Note: the PDK is modified. The flow below ran on ASAP7 with modified .lib files, in which the cells' delays, pin capacitances and power were randomly rescaled. The results are therefore not those of the original ASAP7. The other PDK files (.lef, .gds, wire RC) are unchanged.

===== config.mk =====
export PLATFORM = asap7
export DESIGN_NAME = child_rr_scheduler
export DESIGN_NICKNAME = d
export VERILOG_FILES = /design/src/rtl/child_sched_pkg.sv /design/src/rtl/rr_pick_comb.sv /design/src/rtl/child_rr_scheduler.sv
export SDC_FILE = /design/constraint.sdc
export NUM_CORES = 1
export LEC_CHECK = 0
export BC_NLDM_LIB_FILES = /design/modified/asap7sc7p5t_AO_RVT_FF_nldm_211120.lib /design/modified/asap7sc7p5t_INVBUF_RVT_FF_nldm_220122.lib /design/modified/asap7sc7p5t_OA_RVT_FF_nldm_211120.lib /design/modified/asap7sc7p5t_SIMPLE_RVT_FF_nldm_211120.lib /design/modified/asap7sc7p5t_SEQ_RVT_FF_nldm_220123.lib
export BUFFER_PORTS_ARGS = -buffer_cell BUFx2_ASAP7_75t_R
export CORE_ASPECT_RATIO = 1.1
export CORE_MARGIN = 2
export CORE_UTILIZATION = 58
export CORNER = BC
export DETAILED_ROUTE_END_ITERATION = 12
export GPL_ROUTABILITY_DRIVEN = 0
export HOLD_SLACK_MARGIN = 6.0
export PLACE_DENSITY = 0.79
export SYNTH_ARGS = -nofsm -noshare
export SYNTH_HDL_FRONTEND = slang
export SYNTH_HIERARCHICAL = 1
export SYNTH_MINIMUM_KEEP_SIZE = 0
export SYNTH_SLANG_ARGS = --single-unit

===== constraint.sdc =====
# times in ps, capacitances in fF
create_clock -name clk -period 336 [get_ports clk]
set_clock_uncertainty 20 [all_clocks]
set_input_delay 16.8 -clock clk [delete_from_list [all_inputs] [get_ports clk]]
set_output_delay 16.8 -clock clk [all_outputs]
set_load 1 [all_outputs]

===== src/rtl/child_sched_pkg.sv =====
// Shared types and helpers for hierarchy-node child schedulers.
// rr_pick is sized for the widest supported node and narrowed by the caller.
package child_sched_pkg;

  localparam int MAX_REQ     = 8;
  localparam int MAX_IDX_W   = 3;
  localparam int DEF_NUM_REQ = 5;
  localparam int DEF_TIMEOUT = 16;

  typedef enum logic {
    IDLE = 1'b0,
    BUSY = 1'b1
  } sched_state_e;

  typedef struct packed {
    logic                 found;
    logic [MAX_IDX_W-1:0] idx;
  } rr_pick_t;

  // First set request strictly after last_idx, wrapping modulo n.
  // With a single requester equal to last_idx it is picked again on the n-th step.
  function automatic rr_pick_t rr_pick(input logic [MAX_REQ-1:0]   req,
                                       input logic [MAX_IDX_W-1:0] last_idx,
                                       input int                   n);
    rr_pick_t r;
    int       k;
    r = '0;
    k = 0;
    for (int i = 1; i <= MAX_REQ; i++) begin
      if (i <= n && !r.found) begin
        k = (int'(last_idx) + i) % n;
        if (req[k[MAX_IDX_W-1:0]]) begin
          r.found = 1'b1;
          r.idx   = k[MAX_IDX_W-1:0];
        end
      end
    end
    return r;
  endfunction

endpackage


===== src/rtl/rr_pick_comb.sv =====
// Combinational rotating-priority search; reusable for any node width 2..8.
module rr_pick_comb
  import child_sched_pkg::*;
#(
  parameter int NUM_REQ = DEF_NUM_REQ,
  parameter int IDX_W   = $clog2(NUM_REQ)
) (
  input  logic [NUM_REQ-1:0] req_i,
  input  logic [IDX_W-1:0]   last_idx_i,
  output logic               found_o,
  output logic [IDX_W-1:0]   idx_o
);

  rr_pick_t pick;

  always_comb begin
    pick    = rr_pick(MAX_REQ'(req_i), MAX_IDX_W'(last_idx_i), NUM_REQ);
    found_o = pick.found;
    idx_o   = pick.idx[IDX_W-1:0];
  end

endmodule


===== src/rtl/child_rr_scheduler.sv =====
// Round-robin owner of one shared resource slot among the children of a node.
// A grant lasts until the owner's done pulse or the watchdog limit, whichever first.
module child_rr_scheduler
  import child_sched_pkg::*;
#(
  parameter int NUM_REQ = DEF_NUM_REQ,
  parameter int TIMEOUT = DEF_TIMEOUT,
  parameter int IDX_W   = $clog2(NUM_REQ),
  parameter int CNT_W   = 8
) (
  input  logic               clk,
  input  logic               rst_n,
  input  logic [NUM_REQ-1:0] req_i,
  input  logic [NUM_REQ-1:0] done_i,
  output logic [NUM_REQ-1:0] gnt_o,
  output logic [IDX_W-1:0]   gnt_idx_o,
  output logic               busy_o,
  output logic               timeout_pulse_o,
  output logic [CNT_W-1:0]   grant_count_o
);

  localparam logic [CNT_W-1:0]   WDOG_LAST = CNT_W'(TIMEOUT - 1);
  localparam logic [IDX_W-1:0]   LAST_RST  = IDX_W'(NUM_REQ - 1);
  localparam logic [NUM_REQ-1:0] ONE       = NUM_REQ'(1);

  sched_state_e         state_q, state_d;
  logic [NUM_REQ-1:0]   gnt_q, gnt_d;
  logic [IDX_W-1:0]     idx_q, idx_d;
  logic [IDX_W-1:0]     last_q, last_d;
  logic [CNT_W-1:0]     wdog_q, wdog_d;
  logic [CNT_W-1:0]     cnt_q, cnt_d;
  logic                 tmo_q, tmo_d;

  logic                 pick_found;
  logic [IDX_W-1:0]     pick_idx;
  logic                 owner_done;

  rr_pick_comb #(
    .NUM_REQ (NUM_REQ),
    .IDX_W   (IDX_W)
  ) u_pick (
    .req_i      (req_i),
    .last_idx_i (last_q),
    .found_o    (pick_found),
    .idx_o      (pick_idx)
  );

  // gnt_q is zero or one-hot, so masking isolates the owner's done bit.
  assign owner_done = |(done_i & gnt_q);

  always_comb begin
    state_d = state_q;
    gnt_d   = gnt_q;
    idx_d   = idx_q;
    last_d  = last_q;
    wdog_d  = wdog_q;
    cnt_d   = cnt_q;
    tmo_d   = 1'b0;
    case (state_q)
      IDLE: begin
        if (pick_found) begin
          state_d = BUSY;
          gnt_d   = ONE << pick_idx;
          idx_d   = pick_idx;
          last_d  = pick_idx;
          wdog_d  = '0;
          cnt_d   = cnt_q + CNT_W'(1);
        end
      end
      BUSY: begin
        wdog_d = wdog_q + CNT_W'(1);
        if (owner_done) begin
          state_d = IDLE;
          gnt_d   = '0;
        end else if (wdog_q == WDOG_LAST) begin
          state_d = IDLE;
          gnt_d   = '0;
          tmo_d   = 1'b1;
        end
      end
      default: begin
        state_d = IDLE;
        gnt_d   = '0;
      end
    endcase
  end

  always_ff @(posedge clk or negedge rst_n) begin
    if (!rst_n) begin
      state_q <= IDLE;
      gnt_q   <= '0;
      idx_q   <= '0;
      last_q  <= LAST_RST;
      wdog_q  <= '0;
      cnt_q   <= '0;
      tmo_q   <= 1'b0;
    end else begin
      state_q <= state_d;
      gnt_q   <= gnt_d;
      idx_q   <= idx_d;
      last_q  <= last_d;
      wdog_q  <= wdog_d;
      cnt_q   <= cnt_d;
      tmo_q   <= tmo_d;
    end
  end

  assign gnt_o           = gnt_q;
  assign gnt_idx_o       = idx_q;
  assign busy_o          = (state_q == BUSY);
  assign timeout_pulse_o = tmo_q;
  assign grant_count_o   = cnt_q;

endmodule


===== asap7_excerpts/config.mk =====
# Some lines of asap7/config.mk
# A value set with ?= is a default, which the design's own settings replace.
export DONT_USE_CELLS          = *x1p*_ASAP7* *xp*_ASAP7*
export DONT_USE_CELLS          += SDF* ICG*
export IO_PLACER_H             ?= M4
export IO_PLACER_V             ?= M5
export MIN_ROUTING_LAYER       ?= M2
export MIN_CLK_ROUTING_LAYER   ?= M4
export MAX_ROUTING_LAYER       ?= M7

===== asap7_excerpts/tech.lef =====
# Some lines of asap7/lef/asap7_tech_1x_201209.lef
LAYER M1
  TYPE ROUTING ;
  DIRECTION VERTICAL ;
  PITCH 0.036 ;
  WIDTH 0.018 ;
END M1
LAYER M2
  TYPE ROUTING ;
  DIRECTION HORIZONTAL ;
  WIDTH 0.018 ;
  PITCH 0.045 0.036 ;
END M2
LAYER M3
  TYPE ROUTING ;
  DIRECTION VERTICAL ;
  PITCH 0.036 ;
  WIDTH 0.018 ;
END M3
LAYER M4
  TYPE ROUTING ;
  DIRECTION HORIZONTAL ;
  PITCH 0.048 ;
  WIDTH 0.024 ;
END M4
LAYER M5
  TYPE ROUTING ;
  DIRECTION VERTICAL ;
  PITCH 0.048 ;
  WIDTH 0.024 ;
END M5
LAYER M6
  TYPE ROUTING ;
  DIRECTION HORIZONTAL ;
  PITCH 0.064 ;
  WIDTH 0.032 ;
END M6
LAYER M7
  TYPE ROUTING ;
  DIRECTION VERTICAL ;
  PITCH 0.064 ;
  WIDTH 0.032 ;
  TYPE ROUTING ;
  DIRECTION VERTICAL ;
END M7
# Some lines of asap7/lef/asap7sc7p5t_28_R_1x_220121a.lef
SITE asap7sc7p5t
  CLASS CORE ;
  SIZE 0.054 BY 0.270 ;
END asap7sc7p5t

===== asap7_excerpts/setRC.tcl =====
# Some lines of asap7/setRC.tcl
# kohm/um and fF/um, for estimates until the routed wires are extracted.
set_layer_rc -layer M2 -resistance 4.62311E-02 -capacitance 1.84542E-01
set_layer_rc -layer M3 -resistance 3.63251E-02 -capacitance 1.53955E-01
set_layer_rc -layer M4 -resistance 2.03083E-02 -capacitance 1.89434E-01
set_layer_rc -layer M5 -resistance 1.93005E-02 -capacitance 1.71593E-01
set_layer_rc -layer M6 -resistance 1.18619E-02 -capacitance 1.76146E-01
set_layer_rc -layer M7 -resistance 1.25311E-02 -capacitance 1.47030E-01
set_wire_rc -signal -resistance 3.23151E-02 -capacitance 1.73323E-01
set_wire_rc -clock -resistance 5.13971E-02 -capacitance 1.44549E-01

===== asap7_excerpts/modified/cells.lib =====
/* modified .lib (not the original values) */
/* Excerpt of the modified library that the flow read. It holds, for a selection of cell families,
   the type with the most total area after synthesis of run 1. It also covers part of the worst
   setup path after synthesis of run 1. Some of that path's arcs have their delay table, with only
   the index points near the path's slews and loads. Where several tables fit an arc's edges, the
   slowest sets its delay; tables that set no delay on this path are left out. Further tables are
   examples, with their first few index points only. Units and nominal conditions, the same in each
   file, are given once. Other cells, attributes and tables are omitted. */
/* /design/modified/asap7sc7p5t_AO_RVT_FF_nldm_211120.lib (modified) */
library (asap7sc7p5t_AO_RVT_FF_nldm_211120) {
  delay_model : table_lookup;
  capacitive_load_unit (1,ff);
  leakage_power_unit : "1pW";
  time_unit : "1ps";
  voltage_unit : "1V";
  nom_voltage : 0.77;
  lu_table_template (delay_template_7x7_x1) {
    variable_1 : input_net_transition;
    variable_2 : total_output_net_capacitance;
  }
  power_lut_template (power_template_7x7_x1) {
    variable_1 : input_transition_time;
    variable_2 : total_output_net_capacitance;
  }
  cell (AO21x1_ASAP7_75t_R) {
    area : 0.08748;
    leakage_power () {
      value : 73.8136;
    }
    pin (Y) {
      direction : output;
      function : "(A1 * A2) + (B)";
      internal_power () {
        related_pin : "B";
        when : "(!A1 * !A2)";
        rise_power (power_template_7x7_x1) {
          index_1 ("5, 10, 20");
          index_2 ("0.72, 1.44, 2.88");
          values ( \
            "0.0896854, 0.0939046, 0.0975636", \
            "0.085379, 0.0888509, 0.0926381", \
            "0.0828576, 0.0860047, 0.0900043" \
          );
        }
      }
    }
    pin (A1) {
      direction : input;
      capacitance : 0.675809;
    }
    pin (A2) {
      direction : input;
      capacitance : 0.691249;
    }
    pin (B) {
      direction : input;
      capacitance : 0.691565;
    }
  }
  cell (AO221x2_ASAP7_75t_R) {
    area : 0.16038;
    pin (Y) {
      direction : output;
      function : "(A1 * A2) + (B1 * B2) + (C)";
      timing () {
        related_pin : "B1";
        timing_sense : positive_unate;
        timing_type : combinational;
        when : "(A1 * !A2 * B2 * !C)";
        cell_fall (delay_template_7x7_x1) {
          index_1 ("5, 10");
          index_2 ("1.44, 2.88, 5.76, 11.52");
          values ( \
            "24.3353, 27.3444, 32.2105, 40.3456", \
            "25.5915, 28.6068, 33.484, 41.6289" \
          );
        }
      }
    }
    pin (A1) {
      direction : input;
      capacitance : 0.571099;
    }
    pin (A2) {
      direction : input;
      capacitance : 0.533478;
    }
    pin (B1) {
      direction : input;
      capacitance : 0.621986;
    }
    pin (B2) {
      direction : input;
      capacitance : 0.585473;
    }
    pin (C) {
      direction : input;
      capacitance : 0.582058;
    }
  }
}
/* /design/modified/asap7sc7p5t_INVBUF_RVT_FF_nldm_220122.lib (modified) */
library (asap7sc7p5t_INVBUF_RVT_FF_nldm_211120) {
  lu_table_template (delay_template_7x7_x1) {
    variable_1 : input_net_transition;
    variable_2 : total_output_net_capacitance;
  }
  power_lut_template (power_template_7x7_x1) {
    variable_1 : input_transition_time;
    variable_2 : total_output_net_capacitance;
  }
  cell (BUFx4f_ASAP7_75t_R) {
    area : 0.11664;
    pin (Y) {
      direction : output;
      function : "A";
      timing () {
        related_pin : "A";
        timing_sense : positive_unate;
        timing_type : combinational;
        cell_fall (delay_template_7x7_x1) {
          index_1 ("5, 10, 20");
          index_2 ("2.88, 5.76, 11.52");
          values ( \
            "11.1526, 13.0554, 16.3393", \
            "12.6196, 14.5271, 17.8049", \
            "15.2822, 17.1515, 20.4424" \
          );
        }
      }
    }
    pin (A) {
      direction : input;
      capacitance : 1.42783;
    }
  }
  cell (BUFx6f_ASAP7_75t_R) {
    area : 0.1458;
    leakage_power () {
      value : 232.228;
    }
    pin (Y) {
      direction : output;
      function : "A";
    }
    pin (A) {
      direction : input;
      capacitance : 1.74644;
    }
  }
  cell (INVx1_ASAP7_75t_R) {
    area : 0.04374;
    leakage_power () {
      value : 19.2436;
    }
    pin (Y) {
      direction : output;
      function : "!A";
      internal_power () {
        related_pin : "A";
        rise_power (power_template_7x7_x1) {
          index_1 ("5, 10");
          index_2 ("0.72, 1.44, 2.88");
          values ( \
            "0.142064, 0.146313, 0.149799", \
            "0.136783, 0.13934, 0.141928" \
          );
        }
      }
    }
    pin (A) {
      direction : input;
      capacitance : 0.663205;
    }
  }
  cell (INVx3_ASAP7_75t_R) {
    area : 0.0729;
    pin (Y) {
      direction : output;
      function : "!A";
      timing () {
        related_pin : "A";
        timing_sense : negative_unate;
        timing_type : combinational;
        cell_fall (delay_template_7x7_x1) {
          index_1 ("40, 80");
          index_2 ("1.44, 2.88, 5.76");
          values ( \
            "8.26914, 11.4143, 16.3491", \
            "10.0779, 14.2737, 20.8815" \
          );
        }
      }
    }
    pin (A) {
      direction : input;
      capacitance : 1.90067;
    }
  }
}
/* /design/modified/asap7sc7p5t_OA_RVT_FF_nldm_211120.lib (modified) */
library (asap7sc7p5t_OA_RVT_FF_nldm_211120) {
  lu_table_template (delay_template_7x7_x1) {
    variable_1 : input_net_transition;
    variable_2 : total_output_net_capacitance;
  }
  cell (OA21x2_ASAP7_75t_R) {
    area : 0.10206;
    leakage_power () {
      value : 111.289;
    }
    pin (Y) {
      direction : output;
      function : "(A1 * B) + (A2 * B)";
      timing () {
        related_pin : "A1";
        timing_sense : positive_unate;
        timing_type : combinational;
        cell_rise (delay_template_7x7_x1) {
          index_1 ("5, 10");
          index_2 ("1.44, 2.88");
          values ( \
            "11.9929, 13.9333", \
            "13.1135, 15.0544" \
          );
        }
      }
    }
    pin (A1) {
      direction : input;
      capacitance : 0.550338;
    }
    pin (A2) {
      direction : input;
      capacitance : 0.577156;
    }
    pin (B) {
      direction : input;
      capacitance : 0.566326;
    }
  }
}
/* /design/modified/asap7sc7p5t_SIMPLE_RVT_FF_nldm_211120.lib (modified) */
library (asap7sc7p5t_SIMPLE_RVT_FF_nldm_250407) {
  lu_table_template (delay_template_7x7) {
    variable_1 : input_net_transition;
    variable_2 : total_output_net_capacitance;
  }
  cell (AND2x2_ASAP7_75t_R) {
    area : 0.08748;
    cell_leakage_power : 60.3171;
    leakage_power () {
      value : 60.3171;
    }
    pin (Y) {
      direction : output;
      function : "(A * B)";
    }
    pin (A) {
      direction : input;
      capacitance : 0.746496;
    }
    pin (B) {
      direction : input;
      capacitance : 0.761655;
    }
  }
  cell (AND2x4_ASAP7_75t_R) {
    area : 0.1458;
    pin (Y) {
      direction : output;
      function : "(A * B)";
      timing () {
        related_pin : "A";
        timing_sense : positive_unate;
        timing_type : combinational;
        cell_rise (delay_template_7x7) {
          index_1 ("20, 40, 80");
          index_2 ("2.88, 5.76, 11.52");
          values ( \
            "18.5189, 21.284, 26.0643", \
            "21.1894, 24.0083, 28.8617", \
            "24.7601, 27.6566, 32.5785" \
          );
        }
      }
    }
    pin (A) {
      direction : input;
      capacitance : 1.48934;
    }
    pin (B) {
      direction : input;
      capacitance : 1.43524;
    }
  }
  cell (MAJx2_ASAP7_75t_R) {
    area : 0.13122;
    cell_leakage_power : 76.7821;
    leakage_power () {
      value : 76.7821;
    }
    pin (Y) {
      direction : output;
      function : "(A * B) + (A * C) + (B * C)";
      timing () {
        related_pin : "A";
        timing_sense : positive_unate;
        timing_type : combinational;
        cell_rise (delay_template_7x7) {
          index_1 ("5, 10, 20");
          index_2 ("1.44, 2.88");
          values ( \
            "16.9133, 19.53", \
            "18.3832, 20.9959", \
            "21.291, 23.8959" \
          );
        }
      }
    }
    pin (A) {
      direction : input;
      capacitance : 0.600681;
    }
    pin (B) {
      direction : input;
      capacitance : 1.13814;
    }
    pin (C) {
      direction : input;
      capacitance : 0.980125;
    }
  }
  cell (NAND2x1_ASAP7_75t_R) {
    area : 0.08748;
    cell_leakage_power : 43.0835;
    leakage_power () {
      value : 43.0835;
    }
    pin (Y) {
      direction : output;
      function : "(!A) + (!B)";
      timing () {
        related_pin : "B";
        timing_sense : negative_unate;
        timing_type : combinational;
        cell_rise (delay_template_7x7) {
          index_1 ("5, 10");
          index_2 ("1.44, 2.88");
          values ( \
            "8.56145, 12.6455", \
            "10.2139, 14.3069" \
          );
        }
      }
    }
    pin (A) {
      direction : input;
      capacitance : 1.46741;
    }
    pin (B) {
      direction : input;
      capacitance : 1.46955;
    }
  }
  cell (NOR2x1_ASAP7_75t_R) {
    area : 0.08748;
    cell_leakage_power : 39.4507;
    leakage_power () {
      value : 39.4507;
    }
    pin (Y) {
      direction : output;
      function : "(!A * !B)";
      timing () {
        related_pin : "A";
        timing_sense : negative_unate;
        timing_type : combinational;
        cell_rise (delay_template_7x7) {
          index_1 ("5, 10");
          index_2 ("0.72, 1.44, 2.88");
          values ( \
            "7.07036, 9.03887, 12.889", \
            "8.34035, 10.3717, 14.2411" \
          );
        }
      }
    }
    pin (A) {
      direction : input;
      capacitance : 0.969602;
    }
    pin (B) {
      direction : input;
      capacitance : 0.982729;
    }
  }
  cell (OR2x2_ASAP7_75t_R) {
    area : 0.08748;
    pin (Y) {
      direction : output;
      function : "(A) + (B)";
      timing () {
        related_pin : "B";
        timing_sense : positive_unate;
        timing_type : combinational;
        cell_fall (delay_template_7x7) {
          index_1 ("5, 10, 20");
          index_2 ("2.88, 5.76, 11.52");
          values ( \
            "10.6432, 12.9812, 17.0944", \
            "11.4954, 13.8321, 17.9464", \
            "13.2142, 15.5563, 19.6789" \
          );
        }
      }
    }
    pin (A) {
      direction : input;
      capacitance : 0.556895;
    }
    pin (B) {
      direction : input;
      capacitance : 0.554881;
    }
  }
  cell (OR3x1_ASAP7_75t_R) {
    area : 0.08748;
    cell_leakage_power : 56.7892;
    leakage_power () {
      value : 56.7892;
    }
    pin (Y) {
      direction : output;
      function : "(A) + (B) + (C)";
    }
    pin (A) {
      direction : input;
      capacitance : 0.634084;
    }
    pin (B) {
      direction : input;
      capacitance : 0.594791;
    }
    pin (C) {
      direction : input;
      capacitance : 0.62688;
    }
  }
  cell (TIEHIx1_ASAP7_75t_R) {
    area : 0.04374;
    cell_leakage_power : 0.856198;
    leakage_power () {
      value : 0.856198;
    }
    pin (H) {
      direction : output;
      function : "1";
    }
  }
  cell (XNOR2x2_ASAP7_75t_R) {
    area : 0.16038;
    cell_leakage_power : 143.559;
    leakage_power () {
      value : 143.559;
    }
    pin (Y) {
      direction : output;
      function : "(A * B) + (!A * !B)";
      timing () {
        related_pin : "A";
        timing_sense : non_unate;
        timing_type : combinational;
        cell_rise (delay_template_7x7) {
          index_1 ("5, 10");
          index_2 ("1.44, 2.88, 5.76");
          values ( \
            "14.1, 15.6418, 18.41", \
            "14.8857, 16.4312, 19.1965" \
          );
        }
      }
    }
    pin (A) {
      direction : input;
      capacitance : 1.09306;
    }
    pin (B) {
      direction : input;
      capacitance : 1.02448;
    }
  }
}
/* /design/modified/asap7sc7p5t_SEQ_RVT_FF_nldm_220123.lib (modified) */
library (asap7sc7p5t_SEQ_RVT_FF_nldm_220123) {
  lu_table_template (delay_template_7x7) {
    variable_1 : input_net_transition;
    variable_2 : total_output_net_capacitance;
  }
  power_lut_template (passive_power_template_7x1) {
    variable_1 : input_transition_time;
  }
  cell (DFFASRHQNx1_ASAP7_75t_R) {
    area : 0.37908;
    leakage_power () {
      value : 146.817;
    }
    pin (QN) {
      direction : output;
      function : "IQN";
      timing () {
        related_pin : "CLK";
        timing_sense : non_unate;
        timing_type : rising_edge;
        cell_fall (delay_template_7x7) {
          index_1 ("5, 10, 20");
          index_2 ("0.72, 1.44, 2.88");
          values ( \
            "28.1222, 31.1393, 36.0026", \
            "29.302, 32.323, 37.1868", \
            "31.4597, 34.4759, 39.3463" \
          );
        }
      }
    }
    pin (CLK) {
      direction : input;
      capacitance : 0.548436;
      internal_power () {
        when : "(!D * !RESETN * !SETN * !QN)";
        rise_power (passive_power_template_7x1) {
          index_1 ("5, 10, 20");
          values ( \
            "0.297705, 0.293397, 0.289225" \
          );
        }
      }
    }
    pin (D) {
      direction : input;
      capacitance : 0.679538;
    }
    pin (RESETN) {
      direction : input;
      capacitance : 0.875171;
    }
    pin (SETN) {
      direction : input;
      capacitance : 1.26926;
    }
    ff (IQN,IQNN) {
      clear : "!SETN";
      clocked_on : "CLK";
      next_state : "!D";
      preset : "!RESETN";
    }
  }
}

Results with the modified .lib:
# [After elaboration in Yosys (flattened, before gate mapping)]
# Index checks and enable logic that the tools add are counted.
[word_totals] regBits=29 output_inout_bits=18
[op_classes] add_sub_neg=7 div=5 magnitude_cmp=5 n_eq_ne=3 shifts=1 muxes=32 n_bitwise=2 reduce_logical=3
[ops] cell="modulo 32 x 4 -> 32 bit (second input constant)" n=5
[ops] cell="two-way mux 4 bit" n=9
[ops] cell="< comparator 3 x 4 -> 1 bit (second input constant)" n=5
[ops] cell="adder 8 x 1 -> 8 bit (second input constant)" n=2
[ops] cell="case mux 8 bit (2 select lines)" n=1
[ops] cell="binary-select mux 1 bit (select 3 bit)" n=5
[ops] cell="two-way mux 5 bit" n=3
[ops] cell="two-way mux 1 bit" n=11
[ops] cell="case mux 5 bit (2 select lines)" n=1
[ops] cell="adder 3 x 2 -> 4 bit (second input constant)" n=2
[ops] cell="adder 3 x 3 -> 4 bit (second input constant)" n=2
[ops] cell="== test 8 x 4 -> 1 bit (second input constant)" n=1
[ops] cell="two-way mux 8 bit" n=1
[ops] cell="AND 5 bit" n=1
[ops] cell="OR reduction 5 bit" n=1
[ops] cell="left shift 1 x 3 -> 5 bit (first input constant)" n=1
[ops] cell="adder 3 x 1 -> 4 bit (second input constant)" n=1
[ops] cell="AND reduction 2 bit" n=2
[ops] cell="inequality test 3 x 1 -> 1 bit (second input constant)" n=1
[ops] cell="inequality test 2 x 1 -> 1 bit (second input constant)" n=1
[ops] cell="case mux 1 bit (2 select lines)" n=1
[ops] cell="inverter 1 bit" n=1

# [Logic depth before layout (Yosys ltp)]
# Gate-level depths: netlist of run 1.
[depth] ltp_word=16 depth_mapped=15

# [Cells and area by module]
# Netlist of run 1, hierarchy kept.
[modules_own_cells] mod="child_rr_scheduler" n_inst=1 cells_per_inst=129 area_per_inst_um2=19.041 seq_area_each_um2=10.235
[modules_own_cells] mod="rr_pick_comb" n_inst=1 cells_per_inst=107 area_per_inst_um2=11.037 seq_area_each_um2=0.000

# [Least setup slack after synthesis of run 1]
# Ideal clock, no wire load.
[synth_path] path_kind="register -> register" startpoint="reg, netlist name gnt_idx_o[0]" endpoint="reg wdog_q[6]" setup_time_ps=11.4 arrival_ps=256.5 required_ps=304.6 path_slack_ps=48.1 stages_incl_launch_ff=14 period_less_slack_ps=287.9 path_cell_list="DFFASRHQNx1 -> INVx1 -> INVx3 -> BUFx4f -> OR3x2 -> AO221x2 -> NAND3x2 -> AND2x4 -> NAND2x1 -> OR2x2 -> NAND2x1 -> BUFx2 -> AND3x1 -> AO21x1"
[synth_rtl] item="to (signal assigned)" line="child_rr_scheduler.sv:102" text="wdog_q <= wdog_d;"
[synth_rtl] item="to (decl)" line="child_rr_scheduler.sv:30" text="logic [CNT_W-1:0] wdog_q, wdog_d;"

# [The excerpt's cells in the synthesized netlist of run 1]
[synth_cells_by_type] cell_type="DFFASRHQNx1" n=27 area_um2=10.235
[synth_cells_by_type] cell_type="AO21x1" n=21 area_um2=1.837
[synth_cells_by_type] cell_type="INVx1" n=38 area_um2=1.662
[synth_cells_by_type] cell_type="AND2x2" n=16 area_um2=1.400
[synth_cells_by_type] cell_type="OA21x2" n=12 area_um2=1.225
[synth_cells_by_type] cell_type="XNOR2x2" n=7 area_um2=1.123
[synth_cells_by_type] cell_type="OR3x1" n=12 area_um2=1.050
[synth_cells_by_type] cell_type="NOR2x1" n=9 area_um2=0.787
[synth_cells_by_type] cell_type="NAND2x1" n=6 area_um2=0.525
[synth_cells_by_type] cell_type="BUFx6f" n=3 area_um2=0.437
[synth_cells_by_type] cell_type="OR2x2" n=5 area_um2=0.437
[synth_cells_by_type] cell_type="AND2x4" n=2 area_um2=0.292
[synth_cells_by_type] cell_type="AO221x2" n=1 area_um2=0.160
[synth_cells_by_type] cell_type="INVx3" n=2 area_um2=0.146
[synth_cells_by_type] cell_type="MAJx2" n=1 area_um2=0.131
[synth_cells_by_type] cell_type="BUFx4f" n=1 area_um2=0.117
[synth_cells_by_type] cell_type="TIEHIx1" n=1 area_um2=0.044
[synth_cells_by_type] cell_type="types not in the excerpt (25)" n=72 area_um2=8.471
[synth_cells_by_type] cell_type="total" n=236 area_um2=30.079

# [Cell delays on the worst setup path before layout of run 1]
# Ideal clock, no wire load.
[synth_launch] path_kind="register -> register" launch_clk_at_ps=0.0
[synth_arcs] cell_type="DFFASRHQNx1" pins="CLK->QN" edge_in_out="rise->fall" input_transition_ps=0.0 fanout=1 output_load_fF=0.66 cell_delay_ps=26.7
[synth_arcs] cell_type="INVx1" pins="A->Y" edge_in_out="fall->rise" input_transition_ps=10.8 fanout=5 output_load_fF=6.01 cell_delay_ps=23.2
[synth_arcs] cell_type="INVx3" pins="A->Y" edge_in_out="rise->fall" input_transition_ps=41.1 fanout=4 output_load_fF=4.13 cell_delay_ps=13.7
[synth_arcs] cell_type="BUFx4f" pins="A->Y" edge_in_out="fall->fall" input_transition_ps=17.1 fanout=10 output_load_fF=6.68 cell_delay_ps=16.9
[synth_arcs] cell_type="OR3x2" pins="B->Y" edge_in_out="fall->fall" input_transition_ps=10.3 fanout=4 output_load_fF=4.24 cell_delay_ps=17.2
[synth_arcs] cell_type="AO221x2" pins="B1->Y" edge_in_out="fall->fall" input_transition_ps=9.9 fanout=2 output_load_fF=4.79 cell_delay_ps=31.8
[synth_arcs] cell_type="NAND3x2" pins="A->Y" edge_in_out="fall->rise" input_transition_ps=19.3 fanout=5 output_load_fF=4.27 cell_delay_ps=16.6
[synth_arcs] cell_type="AND2x4" pins="A->Y" edge_in_out="rise->rise" input_transition_ps=24.9 fanout=4 output_load_fF=4.37 cell_delay_ps=20.6
[synth_arcs] cell_type="NAND2x1" pins="A->Y" edge_in_out="rise->fall" input_transition_ps=11.9 fanout=1 output_load_fF=0.55 cell_delay_ps=6.5
[synth_arcs] cell_type="OR2x2" pins="B->Y" edge_in_out="fall->fall" input_transition_ps=7.4 fanout=5 output_load_fF=4.64 cell_delay_ps=12.5
[synth_arcs] cell_type="NAND2x1" pins="B->Y" edge_in_out="fall->rise" input_transition_ps=9.0 fanout=4 output_load_fF=2.56 cell_delay_ps=13.1
[synth_arcs] cell_type="BUFx2" pins="A->Y" edge_in_out="rise->rise" input_transition_ps=23.8 fanout=10 output_load_fF=8.00 cell_delay_ps=23.7
[synth_arcs] cell_type="AND3x1" pins="B->Y" edge_in_out="rise->rise" input_transition_ps=23.3 fanout=1 output_load_fF=0.68 cell_delay_ps=21.9
[synth_arcs] cell_type="AO21x1" pins="B->Y" edge_in_out="rise->rise" input_transition_ps=10.1 fanout=1 output_load_fF=0.68 cell_delay_ps=12.1
[synth_path_end] arrival_ps=256.5 required_ps=304.6 path_slack_ps=48.1

Results with the modified .lib:
==> summary.txt, run 1 <==
Run status
  • Run status: finished clean

STA
  • Max frequency: 3120 MHz
  • Max-slew violations: 0
  • Max_slew headroom: 73.0%
  • Final period utilization: 95.5%
  • RSZ-0062 raised after global routing: no
  • Setup TNS: 0 ps
  • Final setup viols: 0
  • Slew @ Worst Pin: 86.4 ps
  • Min Tclk post-route: 321 ps
  • Worst hold slack: 2.58 ps
  • Final Hold Viols: 0

Detailed routing
  • M4 routed WL: 41 µm
  • Vias: 2299
  • M2 wire length: 239 µm
  • Vias/cell: 6.49
  • Pre-antenna DRT Iters: 4
  • 1st-iter DRT viols: 62
  • DR WL/cell: 1.66 µm
  • DR DRC count: 0
  • Post-DRT Antenna Nets: 0
  • M3 WL post-DR: 293 µm
  • Final wirelength: 586 µm

Cells and area
  • Commonest non-fill, non-tap cells in the layout: 42 x BUFx2, 39 x INVx1, 27 x DFFASRHQNx1, 27 x TIEHIx1, 21 x AO21x1
  • Layout overhead on the synthesized area: 17.6%
  • Fillers: 281
  • Antenna diode count: 0
  • Most common cell after layout, fill and taps aside: BUFx2
  • Share of layout cells above drive strength 1: 37.3%
  • Layout net count: 313

Worst setup path
  • Worst setup EP type: register
  • Slowest cell on the critical path: DFFASRHQNx1
  • Capturing point of the worst reg2reg path: wdog_q[6]$_DFFE_PN0P_
  • Reg2reg path depth: 13
  • Worst R2R Start: gnt_idx_o[0]$_DFFE_PN0P_
  • Flop-to-flop setup slack: 15 ps
  • CP max FO: 8
  • Largest stage delay, worst path: 34 ps
  • CP Data Required Time: 342 ps
  • Critical path cell sequence: INVx1 > BUFx3 > XNOR2x2 > AND2x2 > OR4x2 > NAND3x2 > AND2x4 > NAND2x1 > OR2x2 > NAND2x1 > BUFx3 > AND3x1 > AO21x1
  • Crit path kind: register to register
  • Crit path launch type: register
  • Arr. time, crit path: 327 ps

Global routing
  • M4 usage: 1.06%
  • Vias in the first global route: 2043
  • Grt M3 use: 11.7%
  • Most Crowded Layer GR: M2
  • GRT Residual Overflow: 0
  • Largest net degree at the start of global routing: 28
  • All-Layer GR Usage: 5.65%
  • M2 usage: 13.0%
  • First-pass GRT wire length: 978 µm

Logic synthesis
  • Flip-flop and latch count after synthesis: 27
  • Seq/Total Area, Yosys: 34.0%
  • Async SR Flop Fraction: 100%
  • Ys Warns: 33
  • Post-synthesis cell count: 236
  • Syn avg cell area: 0.127 µm²
  • Most common flop cell mapped by yosys: DFFASRHQNx1
  • Netlist cell types: 42
  • Synthesized area: 30.1 µm²

CTS
  • Worst-path clk slew: 30 ps
  • CTS tree: done
  • Post CTS Setup Buffer Count: 0
  • Post-CTS Resized: 0
  • Hold_buf cts: 10
  • Skew-Pair Late Insertion Delay: 34 ps
  • CTS root buffer: BUFx2
  • Num CTS Buffers: 3
  • Clock tree buffer depth: 2
  • CTS sink count: 27
  • CTS H-Tree Depth: 1

Flow run
  • Max cap viols: 0

Die
  • Starting Density: 60.6%
  • Die Ht: 11.6 µm
  • Core area: 49.6 µm²
  • Io pins: 30
  • Chip Width: 10.9 µm
  • FP Rows: 27
  • Die area: 126 µm²

Pwr
  • Comb pwr share: 19.2%
  • VDD IR max: 0.00152 V
  • Sequential share of power: 44.9%
  • P_leak: 0.0170 µW
  • Net switching power: 55.1 µW
  • Clk pwr share: 35.8%
  • PwrDens: 3960 nW/µm²
  • Int Pwr: 85.0 µW
  • Switching Share: 39.3%

Placement
  • HPWL Detailed: 475 µm
  • Port buffer count: 29

Worst hold path
  • Worst hold path type: input pin to asynchronous set/reset pin
## state kept, by name, summed over array words and instances, names as in the netlist
| signal | flops |
|---|---|
| busy_o | 1 |
| gnt_idx_o | 3 |
| gnt_o | 5 |
| grant_count_o | 8 |
| last_q | 1 |
| timeout_pulse_o | 1 |
| wdog_q | 8 |
## worst max path at each step
stage / slack, ps / start / endpoint
after global routing: 5 / gnt_idx_o[0]$_DFFE_PN0P_ / wdog_q[6]$_DFFE_PN0P_
after CTS: 18 / gnt_idx_o[0]$_DFFE_PN0P_ / wdog_q[6]$_DFFE_PN0P_
after detailed placement: 20 / gnt_idx_o[0]$_DFFE_PN0P_ / wdog_q[6]$_DFFE_PN0P_
after floorplan: 48 / gnt_idx_o[0]$_DFFE_PN0P_ / wdog_q[6]$_DFFE_PN0P_
after global placement: 23 / gnt_idx_o[0]$_DFFE_PN0P_ / wdog_q[6]$_DFFE_PN0P_
final: 15 / gnt_idx_o[0]$_DFFE_PN0P_ / wdog_q[6]$_DFFE_PN0P_
## power by group through the flow
stage          Combinational, µW  Clock (µW)  Sequential (µW)
6_report                    26.9        50.2             63.0
5_1_grt                     28.3        54.4             63.0
4_1_cts                     26.6        50.6             62.9
3_5_place_dp                25.0           0             65.1
3_3_place_gp                25.0           0             65.1
2_1_floorplan               17.0           0             65.1
## cells in the mapped netlist, types with 2 or more instances
cell type / number / area share, %
AND4x1: 5 / 1.7
OR3x2: 2 / 0.68
INVx2: 2 / 0.39
AO21x1: 21 / 6.1
OR2x2: 5 / 1.5
BUFx2: 5 / 1.2
INVx3: 2 / 0.48
OR3x1: 12 / 3.5
OR4x1: 2 / 0.68
XNOR2x2: 7 / 3.7
NOR2x2: 2 / 0.97
INVx1: 38 / 5.5
AO221x1: 2 / 0.97
DFFASRHQNx1: 27 / 34
BUFx3: 2 / 0.58
AO32x1: 9 / 3.5
NAND2x1: 6 / 1.7
OA211x2: 3 / 1.2
AO22x1: 3 / 1.3
OA21x2: 12 / 4.1
AND2x4: 2 / 0.97
OR5x1: 2 / 0.78
OAI21x1: 9 / 3.5
AND3x1: 11 / 3.2
BUFx6f: 3 / 1.5
AOI21x1: 2 / 0.78
AND2x2: 16 / 4.7
OR4x2: 2 / 0.78
NOR2x1: 9 / 2.6
## logic make-up after synthesis
logic type / after synthesis / synth area share [%]
simple gates: 79 / 26.1
compound gates: 67 / 25.0
buf+inv: 53 / 10.0
flops: 27 / 34.0
xor+xnor: 8 / 4.27
fa+ha+maj: 1 / 0.436
other cells: 1 / 0.145
## through the flow
| step | area, µm² | worst slack, ps | std cells | power (µW) | util, % |
|---|---|---|---|---|---|
| detailed placement | 34.4 | 20.5 | 340 | 90.1 | 69.3 |
| CTS | 35.4 | 18.2 | 354 | 140 | 71.3 |
| global route | 35.4 | 5.03 | 354 | 146 | 71.3 |
| floorplan | 31.2 | 48.1 | 262 | 82.1 | - |
| global placement | 34.4 | 23.4 | 340 | 90.0 | 69.3 |
| finish | 35.4 | 15.1 | 354 | 140 | 71.3 |
## final cells by class
class                      count  area [µm²]  area share, %
inverter                      42        1.92           5.44
clock inverter                 1      0.0437          0.124
tap                           54        1.57           4.45
sequential                    27        10.2           28.9
clock buffer                   3       0.219          0.618
timing repair buffer          45        3.43           9.68
tie                           27        1.18           3.34
multi-input combinational    155        16.8           47.4
## worst max-delay path, delay by kind of cell, from the launching register on
kind / cells / cell delay (ps)
buffers and inverters: 3 / 78
AND/OR/NAND/NOR: 8 / 139
XOR/XNOR: 1 / 23
flip-flops: 1 / 34
AO/OA/AOI/OAI: 1 / 13
## layer usage
metal,vias up,part of all wire (%)
M3,128,50
M7,-,0
M1,913,-
M2,1242,41
M6,0,0
M5,0,2.0
M4,16,7.0
No activity file was read; power rests on OpenSTA's default activity.
==> run 2, diff against run 1 <==
Settings changed: CORE_UTILIZATION 58 to 55, PLACE_DENSITY 0.79 to 0.76.
Results with the modified .lib:
==> summary.txt, run 2 (synthesis results as in run 1) <==
Pwr
  • VDD IR max: 0.00194 V
  • Power, Total: 151 µW
  • PwrDens: 4240 nW/µm²
  • P_leak: 0.0172 µW

STA
  • Worst hold slack: 9.60 ps
  • Setup TNS: 0 ps
  • Final period utilization: 96.3%
  • RSZ-0062 raised after global routing: no
  • Max_slew headroom: 74.5%
  • Min Tclk post-route: 323 ps
  • Slew @ Worst Pin: 81.6 ps
  • Max-slew violations: 0
  • Final setup viols: 0
  • Final Hold Viols: 0
  • Max frequency: 3090 MHz

Run status
  • Run status: finished clean

Worst setup path
  • Worst setup EP type: register
  • Crit path kind: register to register
  • Arr. time, crit path: 328 ps
  • CP max FO: 8
  • CP Data Required Time: 340 ps
  • Crit path launch type: register
  • Largest stage delay, worst path: 33 ps
  • Slowest cell on the critical path: DFFASRHQNx1
  • Critical path cell sequence: INVx1 > BUFx3 > NOR2x2 > AO32x1 > OR3x1 > AO32x2 > AND2x2 > NAND2x1 > OR2x2 > NAND2x1 > OR5x1 > OR2x2 > OR3x1 > XNOR2x2

CTS
  • Clock tree buffer depth: 2
  • Hold_buf cts: 8
  • Skew-Pair Late Insertion Delay: 34 ps
  • Post CTS Setup Buffer Count: 0
  • Worst-path clk slew: 31 ps
  • CTS tree: done
  • Post-CTS Resized: 0
  • Num CTS Buffers: 3
  • CTS sink count: 27
  • CTS root buffer: BUFx2
  • CTS H-Tree Depth: 1

Detailed routing
  • DR DRC count: 0
  • Vias/cell: 6.47
  • Pre-antenna DRT Iters: 4
  • Vias: 2298
  • DR WL/cell: 1.66 µm
  • Post-DRT Antenna Nets: 0
  • 1st-iter DRT viols: 62
  • Final wirelength: 589 µm

Cells and area
  • Share of layout cells above drive strength 1: 37.5%
  • Antenna diode count: 0
  • Layout net count: 312
  • Commonest non-fill, non-tap cells in the layout: 40 x BUFx2, 38 x INVx1, 27 x DFFASRHQNx1, 27 x TIEHIx1, 21 x AO21x1
  • Layout overhead on the synthesized area: 18.2%
  • Most common cell after layout, fill and taps aside: BUFx2
  • Core Util, Final: 67.5%
  • Final Non-Filler Cells: 355

Worst hold path
  • Worst hold path type: input pin to register

Die
  • Die Ht: 11.8 µm
  • Core area: 52.7 µm²
  • Starting Density: 57.1%
  • FP Rows: 28
  • Chip Width: 11.1 µm
  • Die area: 130 µm²
  • Io pins: 30

Flow run
  • Max cap viols: 0

Global routing
  • All-Layer GR Usage: 5.53%
  • First-pass GRT wire length: 983 µm
  • Largest net degree at the start of global routing: 28
  • GRT Residual Overflow: 0
  • Vias in the first global route: 2107

Placement
  • Port buffer count: 29
  • DP Cell Count: 343
  • HPWL Detailed: 468 µm
==> run 2: changes by cell type in the layout (fill, tap and decap cells not counted), sizes merged <==
cell	delta
INV	-1
==> run 2: worst max-delay path, delay by kind of cell, from the launching register on <==
kind / cells / cell delay [ps]
compound gates: 2 / 58
xor+xnor: 1 / 14
buf+inv: 2 / 55
simple gates: 9 / 129
flops: 1 / 33
==> run 2: path summary, 6_finish.rpt <==
kind	start	end	slack, ps	depth (start not counted)
setup / recovery	gnt_idx_o[0]$_DFFE_PN0P_	grant_count_o[7]$_DFFE_PN0P_	13	14
hold / removal	done_i[1]	busy_o$_DFF_PN0_	10	6
setup reg to reg	gnt_idx_o[0]$_DFFE_PN0P_	grant_count_o[7]$_DFFE_PN0P_	13	14
hold reg to reg	wdog_q[4]$_DFFE_PN0P_	wdog_q[4]$_DFFE_PN0P_	20	1
max in group asynchronous	rst_n	last_q[2]$_DFFE_PN1P_	247	5
min in group asynchronous	rst_n	wdog_q[1]$_DFFE_PN0P_	16	5
==> run 2: power breakdown <==
part	switching [µW]	total, µW	internal [µW]	leakage, µW
Sequential	0	63.0	63.0	0.00217
Combinational	17.4	27.0	9.53	0.0148
Clock	38.9	60.7	21.8	0.000232
==> run 2: per-stage QoR <==
| step | instance area (µm²) | worst slack [ps] |
|---|---|---|
| 2_1_floorplan | 31.2 | 48.1 |
| 3_3_place_gp | 34.6 | 20.5 |
| 3_5_place_dp | 34.6 | 20.4 |
| 4_1_cts | 35.5 | 15.0 |
| 5_1_grt | 35.5 | 7.76 |
| 6_report | 35.5 | 12.6 |
==> run 2: routing by layer <==
| layer | up-vias | GRT usage [%] | wire [µm] | share of wire, % |
|---|---|---|---|---|
| M6 | 0 | 0 | 0 | 0 |
| M2 | 1264 | 12.3 | 232 | 39 |
| M5 | 0 | 1.27 | 9 | 1.5 |
| M3 | 111 | 11.9 | 305 | 52 |
| M1 | 911 | - | - | - |
| M4 | 12 | 1.13 | 42 | 7.1 |
| M7 | - | 0 | 0 | 0 |
==> run 2: area by class of cell <==
type                       instances  area (µm²)
fill                             299        17.1
multi-input combinational        155        16.8
sequential                        27        10.2
timing repair buffer              44        3.43
inverter                          42        1.92
tap                               56        1.63
tie                               27        1.18
clock buffer                       4       0.365
